### src/rtl/branch_sequencer.sv
// branch_sequencer: owns the fetch PC, predicts conditional branches in IF
// with a table of 2-bit saturating counters, and repairs fetch when the EX
// stage resolves a branch differently from the prediction it carried.
module branch_sequencer #(
    parameter int unsigned INDEX_BITS = 6,
    parameter logic [31:0] RESET_PC   = 32'h0000_3000,
    parameter int unsigned STAT_WIDTH = 16
) (
    input  logic                  clk,
    input  logic                  rst_n,
    // IF stage
    input  logic                  stallIF,
    input  logic                  ifIsBranch,
    input  logic [31:0]           ifTarget,
    output logic [31:0]           fetchPC,
    output logic                  predTaken,
    // EX stage
    input  logic                  exValid,
    input  logic                  exIsBranch,
    input  logic [31:0]           exPC,
    input  logic                  exTaken,
    input  logic [31:0]           exBranchAddr,
    input  logic                  exPredTaken,
    output logic                  flush,
    // statistics
    output logic [STAT_WIDTH-1:0] statBranches,
    output logic [STAT_WIDTH-1:0] statMispredict
);

    localparam int unsigned ENTRIES = 1 << INDEX_BITS;

    // 2-bit counter encodings; bit 1 is the taken/not-taken prediction.
    localparam logic [1:0] CNT_STRONG_NT = 2'b00;
    localparam logic [1:0] CNT_WEAK_NT   = 2'b01;
    localparam logic [1:0] CNT_STRONG_T  = 2'b11;

    localparam logic [STAT_WIDTH-1:0] STAT_ONE = STAT_WIDTH'(1);
    localparam logic [STAT_WIDTH-1:0] STAT_MAX = '1;

    // Branch history table, held in flops so every entry clears on reset.
    logic [1:0] bht [ENTRIES];

    logic [INDEX_BITS-1:0] pred_idx;
    logic [INDEX_BITS-1:0] train_idx;
    logic [1:0]            train_cur;
    logic [1:0]            train_next;
    logic                  resolve;
    logic                  mispredict;
    logic [31:0]           redirect;
    logic [31:0]           next_pc;

    assign pred_idx  = fetchPC[INDEX_BITS+1:2];
    assign train_idx = exPC[INDEX_BITS+1:2];

    // Prediction is a plain read of the current table contents; a training
    // write to the same entry in this cycle is not forwarded.
    assign predTaken = ifIsBranch & bht[pred_idx][1];

    assign resolve    = exValid & exIsBranch;
    assign mispredict = resolve & (exTaken != exPredTaken);
    assign flush      = mispredict;
    assign redirect   = exTaken ? exBranchAddr : exPC + 32'd4;

    // Next fetch address: a mispredict repair beats a stall, which beats a
    // predicted-taken branch, which beats sequential fetch.
    // NOTE: every output of a combinational block gets a default first so no
    // path through the if/else chain leaves it unassigned (which would infer a latch).
    always_comb begin
        next_pc = fetchPC + 32'd4;
        if (mispredict) begin
            next_pc = redirect;
        end else if (stallIF) begin
            next_pc = fetchPC;
        end else if (predTaken) begin
            next_pc = ifTarget;
        end
    end

    // Saturating update of the counter belonging to the resolving branch.
    always_comb begin
        train_cur  = bht[train_idx];
        train_next = train_cur;
        if (exTaken) begin
            if (train_cur != CNT_STRONG_T) begin
                train_next = train_cur + 2'd1;
            end
        end else begin
            if (train_cur != CNT_STRONG_NT) begin
                train_next = train_cur - 2'd1;
            end
        end
    end

    // Fetch PC register.
    // NOTE: sequential state uses non-blocking assignments so every flop
    // samples pre-edge values regardless of block ordering.
    always_ff @(posedge clk or negedge rst_n) begin
        if (!rst_n) begin
            fetchPC <= RESET_PC;
        end else begin
            fetchPC <= next_pc;
        end
    end

    // Branch history table: cleared to weakly not-taken, trained on every resolve.
    // NOTE: this array is reset entry by entry, which forces it into flops; a
    // RAM macro has no reset and would keep stale history across rst_n.
    always_ff @(posedge clk or negedge rst_n) begin
        if (!rst_n) begin
            for (int unsigned i = 0; i < ENTRIES; i++) begin
                bht[i] <= CNT_WEAK_NT;
            end
        end else if (resolve) begin
            bht[train_idx] <= train_next;
        end
    end

    // Resolved-branch and misprediction counters, saturating at all-ones.
    always_ff @(posedge clk or negedge rst_n) begin
        if (!rst_n) begin
            statBranches   <= '0;
            statMispredict <= '0;
        end else begin
            if (resolve && statBranches != STAT_MAX) begin
                statBranches <= statBranches + STAT_ONE;
            end
            if (mispredict && statMispredict != STAT_MAX) begin
                statMispredict <= statMispredict + STAT_ONE;
            end
        end
    end

endmodule

### config.mk
export PLATFORM = ihp-sg13g2
export DESIGN_NAME = branch_sequencer
export DESIGN_NICKNAME = d
export VERILOG_FILES = /design/src/rtl/branch_sequencer.sv
export SDC_FILE = /design/constraint.sdc
export NUM_CORES = 1
export LEC_CHECK = 0
export BUFFER_PORTS_ARGS = -buffer_cell sg13g2_buf_2
export CORE_ASPECT_RATIO = 1.75
export CORE_MARGIN = 25
export CORE_UTILIZATION = 59
export CTS_CLUSTER_DIAMETER = 50
export DETAILED_ROUTE_END_ITERATION = 10
export GPL_TIMING_DRIVEN = 0
export PLACE_DENSITY = 0.83
export SYNTH_ARGS = -nofsm -noshare
export SYNTH_HDL_FRONTEND = slang
export SYNTH_SLANG_ARGS = --single-unit
export TNS_END_PERCENT = 100
### constraint.sdc
create_clock -name clk -period 2 [get_ports clk]
set_input_delay 0.3 -clock clk [delete_from_list [all_inputs] [get_ports clk]]
set_output_delay 0.3 -clock clk [all_outputs]
set_load 0.05 [all_outputs]
==> summary.txt, run 1 <==
Outcome
  • Run status: finished with violations
  • Failing checks: max-fanout violations, negative setup slack

Placed design
  • DP Worst Slack: -1400 ps
  • GP Congestion: 0.579
  • DP HPWL: 50700 um
  • IO buf count: 162

Job
  • Max Cap Violations: 0

Finish
  • Most common cell after layout, fill and taps aside: nor2_1
  • Synth-to-layout area growth: 22.2%
  • Antenna Cells: 0
  • Final core utilization: 74.0%
  • Commonest cells after routing, fill and taps aside: 254 x nor2_1, 194 x buf_2, 190 x dfrbpq_1
  • Share of layout cells above drive strength 1: about a fifth
  • FF+latch area: 9410 um2
  • # fillers: 1576
  • Area of the multi-input gates: 11200 um2
  • Nets: 1875

Floorplanning
  • N_taps: 0
  • Initial Utilization: 60.5%
  • I/O pin total: 170
  • # rows: 66
  • Die area: slightly below 60000 um2
  • Die Wd: between 150 and 200 um
  • Core area: 36000 um2
  • Die Ht: 304 um

Synth
  • Post-synthesis compound-gate area fraction: 13.4%
  • Mean post-synth cell area: ~15 um2
  • Synthesis Warnings: 1
  • Syn nets: around 1500
  • Simple-Gate Fraction of Synth Area: 26.3%
  • Synth cell types: 36
  • Post-synth top area share: 43.1%
  • Synth top area cells: dfrbpq_1 43%, nor2_1 8.5%, a21oi_1 7.1%
  • Mux contribution to synthesized area: 7.46%
  • Synth Register Bits: 192
  • Post-synthesis cell count: around 1400
  • Xor/xnor cell area share of the yosys netlist: 3.72%
  • Seq/Total Area, Yosys: 43.1%
  • Largest area contributor in the synthesized netlist: dfrbpq_1
  • Largest family of logic cells by synthesized area: simple AND/OR/NAND/NOR gates
  • Post-Syn Area: 21800 um2

Power
  • Cell-internal power: 10.6 mW
  • Part of the power in registers: 44.9%
  • Max rail drop VDD: 10.9 mV
  • Leakage: a little under 800 nW
  • Clock power frac: 24.6%
  • Switch share: around 29%
  • Logic pwr share: slightly above 30%
  • P per Cell Area: 555 nW/um2
  • Net Switching: ~4.2 mW

Routing
  • Wire per inst: 36.8 um
  • DRT Metal2 WL: 28800 um
  • Metal4 wire len: 12100 um
  • Drt first pass iters: 5
  • Metal3 Wirelength: 24000 um
  • Post-route ant nets: 0
  • Iter 0 DRT Violations: 1375
  • Vias/cell: 7.24
  • Wirelength, routed: 65100 um
  • Via count: roughly 13000
  • # DRC: 0

Critical path
  • Max Fanout on Critical Path: 8
  • Crit Path Class: reg -> out
  • WP data required: 1700 ps
  • Data arrival, critical path: 1910 ps
  • Crit path capture type: primary output
  • CP startpoint kind: register

Global routing
  • Vias in the first global route: roughly 12000
  • GRT Overall Usage: around 14%
  • Gr ovfl total: 0
  • Antenna violations before repair: 0
  • First-pass GRT wire length: 94000 um
  • Largest net degree at the start of global routing: 17

Clocking
  • Root buffer cell: buf_8
  • CTS Sinks: 192
  • Clock Pin Slew Worst Setup and Hold Paths: 30 ps
  • Skew-Pair Late Insertion Delay: around 380 ps
  • Cts bufs inserted: 49
  • CTS tree: built
  • Hold-fix buffers at CTS: 0
  • H-tree Lvls: 5
  • Clock Path Buffers: 3

Timing
  • Max-slew violation count: 0
  • Least-Margin Pin Slew: between 500 and 600 ps
  • Max-fanout violation count: 1
  • Final period util: 111%
  • Final setup fails: 31
  • Max Clock Skew: 14.1 ps
  • Relative slew slack: 79.1%
  • Setup slack after layout: -211 ps
  • Endpoints failing hold: 0
  • RSZ-0062 raised after global routing: yes
  • Clock period minus worst slack: 2210 ps
  • Maximum clock rate: approximately 450 MHz

Worst hold path
  • Hold Crit Class: in -> reg
## cell families (layout without fill, tap and decap cells)
logic type                after synthesis  in the layout
and+or+nand+nor                       671            671
AOI/OAI and AO/OA                     300            300
DFF                                   192            192
buffers and inverters                 134            479
muxes                                  71             71
xor gates and xnor gates               56             56
## critical path, stage by stage (launching register included)
cell and delay [ps]:
dfrbpq_2 230, buf_16 100, buf_16 70, mux2_1 170
mux4_1 180, nor2b_2 90, or4_1 170, a22oi_1 130
buf_4 140, buf_8 80, buf_16 70, inv_8 30
buf_16 70
## layer usage
| metal | track usage (%) | up-vias | share of wire [%] |
|---|---|---|---|
| Metal5 | 0 | - | 0.14 |
| Metal4 | 5.78 | 42 | 19 |
| Metal3 | 18.0 | 1061 | 37 |
| Metal2 | 35.3 | 5916 | 44 |
| Metal1 | - | 5795 | - |
## area by class of cell
class	instances	share of cell area [%]
Buffer	97	4.70
Sequential cell	192	35.3
Timing Repair Buffer	301	11.6
Clock buffer	49	5.64
Inverter	32	0.715
Multi-Input combinational cell	1098	42.0
## sequential cells by signal, summed over array words and instances (netlist names)
name            flops
bht               128
fetchPC            32
statBranches       16
statMispredict     16
## synth_stat cells
cell type	number
and4_1	13
a21oi_1	170
nor2b_2	3
nor4_1	15
buf_4	12
mux2_1	54
or2_1	13
a221oi_1	15
mux4_1	17
nor4_2	2
nand3b_1	5
nand2_2	3
xnor2_1	29
nand4_1	26
o21ai_1	69
or3_1	9
nor2_1	257
buf_2	28
and3_1	9
nor3_1	29
buf_1	46
and2_1	12
dfrbpq_1	192
nor3_2	3
buf_8	16
nand2_1	104
nor2b_1	81
nor2_2	1
a21o_1	18
inv_2	1
nand2b_1	28
xor2_1	27
nand3_1	55
inv_1	31
or4_1	3
a22oi_1	28
## worst paths after layout
path	endpoint	cells after the start	from	slack, ps
setup / recovery	predTaken	12	fetchPC[4]$_DFFE_PN0P_	-210
hold reg to reg	statBranches[10]$_DFFE_PN0P_	1	statBranches[10]$_DFFE_PN0P_	290
setup reg to reg	fetchPC[13]$_DFFE_PN1P_	17	fetchPC[4]$_DFFE_PN0P_	-210
min in group asynchronous	bht[98]$_DFFE_PN1P_	3	rst_n	550
max in group asynchronous	fetchPC[20]$_DFFE_PN0P_	5	rst_n	750
hold / removal	fetchPC[25]$_DFFE_PN0P_	3	ifTarget[25]	120
## power groups by stage
stage | Clock, mW | Combinational (mW) | Sequential [mW]
CTS | 3.62 | 4.25 | 6.62
global placement | 0 | 3.52 | 6.66
global route | 3.79 | 4.74 | 6.69
detailed placement | 0 | 3.75 | 6.65
floorplan | 0 | 1.97 | 7.10
finish | 3.63 | 4.52 | 6.63
## per-stage QoR
step | instances | setup TNS, ps | cell area, um2 | total power, mW | hold WS, ps
final | 1769 | -3840 | 26700 | 14.8 | 123
after global routing | 1769 | -5490 | 26700 | 15.2 | 88.3
after CTS | 1764 | -205 | 26300 | 14.5 | 105
after detailed placement | 1699 | -184120 | 24100 | 10.4 | 283
after global placement | 1586 | -164330 | 23300 | 10.2 | 279
after floorplan | 1424 | 0 | 21800 | 9.07 | 279
## timing repair
item / 4_1_cts / 5_1_grt
pin swaps: 11 / 23
setup buffers: 19 / 9
resized for setup: 118 / 46
setup endpoints to repair: 162 / 129
Note: power is estimated with default switching activity, not from simulation.
==> run 2, diff against run 1 <==
--- a/config.mk
+++ b/config.mk
@@ -6,13 +6,16 @@
 export NUM_CORES = 1
 export LEC_CHECK = 0
 export BUFFER_PORTS_ARGS = -buffer_cell sg13g2_buf_2
+export CAP_MARGIN = 0
+export CELL_PAD_IN_SITES_DETAIL_PLACEMENT = 1
+export CELL_PAD_IN_SITES_GLOBAL_PLACEMENT = 2
 export CORE_ASPECT_RATIO = 1.75
 export CORE_MARGIN = 25
-export CORE_UTILIZATION = 59
+export CORE_UTILIZATION = 39
 export CTS_CLUSTER_DIAMETER = 50
 export DETAILED_ROUTE_END_ITERATION = 10
 export GPL_TIMING_DRIVEN = 0
-export PLACE_DENSITY = 0.83
+export PLACE_DENSITY_LB_ADDON = 0.1
 export SYNTH_ARGS = -nofsm -noshare
 export SYNTH_HDL_FRONTEND = slang
 export SYNTH_SLANG_ARGS = --single-unit
==> run 2 against run 1 <==
The run still ends with max-fanout violations, negative setup slack unresolved. Wire length up 18%. Clock-buffer cell count unchanged. Non-clock buffer count up 26. Final cell count up 1.5%. Highest routed layer unchanged. Register-to-register slack better by 110 ps. Flip-flop and latch count unchanged. Utilization down 23 points. Total power up 12%. Combinational power up 7.1%.
==> summary.txt, run 2 (synthesis gave the netlist of run 1 again) <==
Outcome
  • Run status: finished with violations
  • Failing checks: max-fanout violations, negative setup slack

Finish
  • Number of flip-flops under the largest register name: 128
  • Nets: 1901
  • Commonest cells after routing, fill and taps aside: 252 x nor2_1, 197 x buf_2, 189 x dfrbpq_1
  • Antenna Cells: 0
  • Most flops, register: bht
  • Most common cell after layout, fill and taps aside: nor2_1
  • Synth-to-layout area growth: 28.9%
  • Share of layout cells above drive strength 1: 21.9%
  • Design area: 28100 um2
  • Top flop regs: bht: 128 flops, fetchPC: 32 flops

Critical path
  • CP most frequent cell: buf_8
  • Data arrival, critical path: around 2300 ps
  • Slowest-stage cell, CP: dfrbpq_2
  • CP startpoint kind: register
  • WP data required: between 2000 and 2500 ps
  • Crit Path Class: reg -> reg
  • Max Fanout on Critical Path: 8
  • CP peak stage delay: 230 ps
  • Crit path capture type: register
  • CP Cell Sequence: buf_16 -> buf_16 -> mux2_1 -> mux4_1 -> nor2b_1 -> or4_1 -> a22oi_1 -> buf_8 -> buf_1 -> buf_8 -> buf_8 -> nand2_2 -> buf_8 -> or3_1 -> nand4_1

Timing
  • Setup slack after layout: -106 ps
  • Relative slew slack: ~78%
  • Clock period minus worst slack: 2110 ps
  • Maximum clock rate: 475 MHz
  • Max Clock Skew: 18.5 ps
  • Final setup fails: 28
  • Max-slew violation count: 0
  • Final period util: 105%
  • Endpoints failing hold: 0
  • Least-Margin Pin Slew: 563 ps
  • Max-fanout violation count: 1
  • RSZ-0062 raised after global routing: yes

Global routing
  • Gr ovfl total: 0
  • GRT Overall Usage: about an eighth
  • First-pass GRT wire length: 108000 um
  • Antenna violations before repair: 0
  • Largest net degree at the start of global routing: 17
  • Vias in the first global route: 12600

Floorplanning
  • N_taps: 0
  • Die area: 83000 um2
  • # rows: 82
  • Die Wd: 229 um
  • Initial Utilization: 39.5%
  • Die Ht: 363 um
  • I/O pin total: 170
  • Core area: about 55000 um2

Power
  • Max rail drop VDD: about 11 mV
  • P per Cell Area: 589 nW/um2
  • Leakage: 1740 nW

Routing
  • Iter 0 DRT Violations: between 900 and 1000
  • Via count: 12600
  • Wire per inst: 42.9 um
  • Drt first pass iters: 9
  • # DRC: 0
  • Vias/cell: approximately 7
  • Wirelength, routed: around 77000 um
  • Post-route ant nets: 0

Job
  • Max Cap Violations: 0

Placed design
  • GP Congestion: 0.570
  • DP HPWL: 61900 um
  • Dpl cell area: 24100 um2
  • IO buf count: 162
  • DP Worst Slack: -1590 ps

Clocking
  • CTS tree: built
  • CTS Sinks: 192
  • Clock Path Buffers: 3
  • Skew-Pair Late Insertion Delay: 310 ps
  • Clock Pin Slew Worst Setup and Hold Paths: approximately 20 ps
  • H-tree Lvls: 5
  • Root buffer cell: buf_16
  • Cts bufs inserted: 49

Worst hold path
  • Hold Crit Class: in -> reg
-- run 2: final cells by class --
class                      count  area, um2
fill                        3700      27100
multi-input combinational   1098      11300
sequential                   192       9410
timing repair buffer         328       3640
clock buffer                  49       2220
buffer                        96       1390
inverter                      32        191
-- run 2: report_power, final --
group,total [mW],switching (mW),internal (mW)
Combinational,4.84,2.61,2.24
Clock,5.04,1.49,3.55
Sequential,6.68,0.492,6.18
-- run 2: per-layer routing --
metal   share of wire [%]  track usage, %  routed length (um)
Metal5              0.090               0                  69
Metal4                9.6            2.28                7390
Metal2                 52            31.7               40300
Metal3                 38            16.3               29400
-- run 2: repair_timing --
item                                    CTS  global route
cloned                                    0             0
endpoints found under the setup margin  162           124
setup buffers                            27            27
hold buffers                              0             0
pin swaps                                18            37
gates resized for setup                 161            74
-- run 2: through the flow --
step / power (mW) / hold slack (ps) / cells / TNS, ps / utilization, %
2_1_floorplan: 9.07 / 279 / 1424 / 0 / -
3_3_place_gp: 10.4 / 279 / 1586 / -224570 / 42.2
3_5_place_dp: 10.6 / 283 / 1699 / -201280 / 43.7
4_1_cts: 16.2 / 180 / 1770 / -469 / 49.6
5_1_grt: 17.1 / 137 / 1795 / -3760 / 51.0
6_report: 16.6 / 205 / 1795 / -1240 / 51.0
-- run 2: worst paths after layout --
path,startpoint,end,slack [ps],cells after the start
worst max-delay path,fetchPC[4]$_DFFE_PN0P_,fetchPC[12]$_DFFE_PN1P_,-110,15
worst min-delay path,ifTarget[30],fetchPC[30]$_DFFE_PN0P_,200,3
worst min register to register,statMispredict[8]$_DFFE_PN0P_,statMispredict[8]$_DFFE_PN0P_,290,1
worst max register to register,fetchPC[4]$_DFFE_PN0P_,fetchPC[12]$_DFFE_PN1P_,-110,15
max in group asynchronous,rst_n,bht[1]$_DFFE_PN0P_,720,5
min in group asynchronous,rst_n,bht[97]$_DFFE_PN0P_,560,3
-- run 2: critical path, delay by kind of cell, from the launching register on --
kind / cells / cell delay [ps]
buf+inv: 7 / 670
flops: 1 / 230
compound gates: 1 / 120
mux: 2 / 390
simple gates: 5 / 580
==> run 3, diff against run 2 <==
--- a/config.mk
+++ b/config.mk
@@ -9,7 +9,6 @@
 export CAP_MARGIN = 0
 export CELL_PAD_IN_SITES_DETAIL_PLACEMENT = 1
 export CELL_PAD_IN_SITES_GLOBAL_PLACEMENT = 2
-export CORE_ASPECT_RATIO = 1.75
 export CORE_MARGIN = 25
 export CORE_UTILIZATION = 39
 export CTS_CLUSTER_DIAMETER = 50
==> run 3 against run 2 <==
The flow still finishes with violations (max-fanout violations, negative setup slack). Critical path type is now reg -> out. Sequential power fell by 0.7%. First-iteration DRC count down 21%. Die area fell by 1.1%. Fmax shrank 3.0%.
==> summary.txt, run 3 (synthesis gave the netlist of run 1 again) <==
Routing
  • Drt first pass iters: 4
  • Wire per inst: 41.5 um
  • Max layer used: Metal5
  • Metal3 Wirelength: 33600 um
  • DRT Metal2 WL: 37900 um
  • Wirelength, routed: around 75000 um
  • Vias/cell: 6.84
  • Post-route ant nets: 0
  • Iter 0 DRT Violations: 780
  • # DRC: 0
  • Metal4 wire len: between 3000 and 4000 um
  • Via count: around 12000

Power
  • Leakage: 1750 nW
  • Max rail drop VDD: ~12 mV
  • P per Cell Area: 556 nW/um2

Timing
  • Final setup fails: 30
  • Relative slew slack: 73.8%
  • Endpoints failing hold: 0
  • Setup slack after layout: -170 ps
  • Setup TNS: -2720 ps
  • Max-fanout violation count: 1
  • Max-slew violation count: 0
  • Final period util: 109%
  • Max Clock Skew: 17.9 ps
  • WHS: 112 ps
  • RSZ-0062 raised after global routing: yes
  • Clock period minus worst slack: 2170 ps
  • Maximum clock rate: 461 MHz
  • Least-Margin Pin Slew: 658 ps

Placed design
  • DP HPWL: between 50000 and 60000 um
  • IO buf count: 162
  • Dpl cell area: 24100 um2
  • DP Worst Slack: -1710 ps
  • GP Congestion: between 0.5 and 0.6

Critical path
  • R2r setup slk: -150 ps
  • Data arrival, critical path: 1870 ps
  • CP startpoint kind: register
  • WP data required: 1700 ps
  • Crit Path Class: reg -> out
  • Crit path capture type: primary output
  • Max Fanout on Critical Path: 7

Finish
  • Nets: 1903
  • Number of flip-flops under the largest register name: around 130
  • Commonest cells after routing, fill and taps aside: 253 x nor2_1, 199 x buf_2, 188 x dfrbpq_1
  • Top flop regs: bht: 128 flops, fetchPC: 32 flops
  • Most common cell after layout, fill and taps aside: nor2_1
  • Most flops, register: bht
  • Share of layout cells above drive strength 1: 22.1%
  • # fillers: roughly 3800
  • Design area: 27500 um2
  • Antenna Cells: 0
  • Synth-to-layout area growth: 26.0%

Job
  • Max Cap Violations: 0

Global routing
  • Gr ovfl total: 0
  • Antenna violations before repair: 0
  • Largest net degree at the start of global routing: 17
  • GRT Overall Usage: 11.7%
  • First-pass GRT wire length: 106000 um
  • Vias in the first global route: 12700

Outcome
  • Run status: finished with violations
  • Failing checks: max-fanout violations, negative setup slack

Clocking
  • Clock Path Buffers: 3
  • CTS tree: built
  • CTS Sinks: 192
  • Cts bufs inserted: 49
  • Root buffer cell: buf_8
  • H-tree Lvls: 5
  • Clock Pin Slew Worst Setup and Hold Paths: around 30 ps
  • Skew-Pair Late Insertion Delay: about 390 ps

Floorplanning
  • Die Wd: 287 um
  • Initial Utilization: 39.5%
  • Die area: 82100 um2
  • I/O pin total: 170
  • # rows: 62
  • Die Ht: 287 um
  • Core area: 55200 um2
  • N_taps: 0

Worst hold path
  • Hold Crit Class: in -> reg
[run 3: changes by cell type in the layout (fill, tap and decap cells not counted), moves of 8 or more]
cell | before | now
buf_16 | 59 | 33
buf_8 | 64 | 79
a21oi_1 | 168 | 160
a21oi_2 | 2 | 10
buf_4 | 23 | 31
[run 3: worst max-delay path: stages (launching register included)]
cell	delay, ps
dfrbpq_2	220
buf_16	90
buf_16	70
mux2_1	180
mux4_1	190
nor2b_2	90
or4_1	210
a22oi_1	160
buf_4	160
inv_8	40
buf_16	80
[run 3: power breakdown]
part / total [mW] / switching (mW) / internal [mW]
clock: 3.72 / 1.34 / 2.38
combinational: 4.93 / 2.63 / 2.30
sequential: 6.63 / 0.461 / 6.17
total: 15.3 / 4.43 / 10.9
[run 3: final cells by class]
| class | count | area, um2 | share of cell area, % |
|---|---|---|---|
| multi-input cells | 1098 | 11300 | 41.1 |
| flip-flops and latches | 192 | 9410 | 34.2 |
| repair buffers | 329 | 3770 | 13.7 |
| clock buffers | 49 | 1500 | 5.47 |
| plain buffers | 97 | 1310 | 4.76 |
| inverters | 32 | 194 | 0.706 |
[run 3: path summary, 6_finish.rpt]
check | startpoint | end | cells after the start
min | ifTarget[25] | fetchPC[25]$_DFFE_PN0P_ | 3
max reg2reg | fetchPC[4]$_DFFE_PN0P_ | fetchPC[12]$_DFFE_PN1P_ | 15
max | fetchPC[4]$_DFFE_PN0P_ | predTaken | 10
max in group asynchronous | rst_n | bht[40]$_DFFE_PN1P_ | 5
min reg2reg | statMispredict[8]$_DFFE_PN0P_ | statMispredict[8]$_DFFE_PN0P_ | 1
min in group asynchronous | rst_n | fetchPC[22]$_DFFE_PN0P_ | 2
[run 3: per-stage QoR]
stage | instances | total power, mW | utilization, %
final | 1797 | 15.3 | 49.8
after global routing | 1797 | 15.8 | 49.8
after CTS | 1771 | 14.7 | 47.8
after detailed placement | 1699 | 10.5 | 43.7
after global placement | 1586 | 10.4 | 42.2
after floorplan | 1424 | 9.07 | -
[run 3: metal layers]
metal | vias to the layer above | track usage, %
Metal1 | 5848 | -
Metal2 | 6083 | 28.3
Metal3 | 357 | 18.9
Metal4 | 6 | 0.583
Metal5 | - | 0
[run 3: timing repair]
| action | CTS | global route |
|---|---|---|
| setup buffers | 27 | 27 |
| hold buffers | 0 | 0 |
| gates resized for setup | 129 | 101 |
| pin swaps | 14 | 40 |
| hold endpoints to repair | 0 | 0 |
| setup endpoints to repair | 161 | 133 |
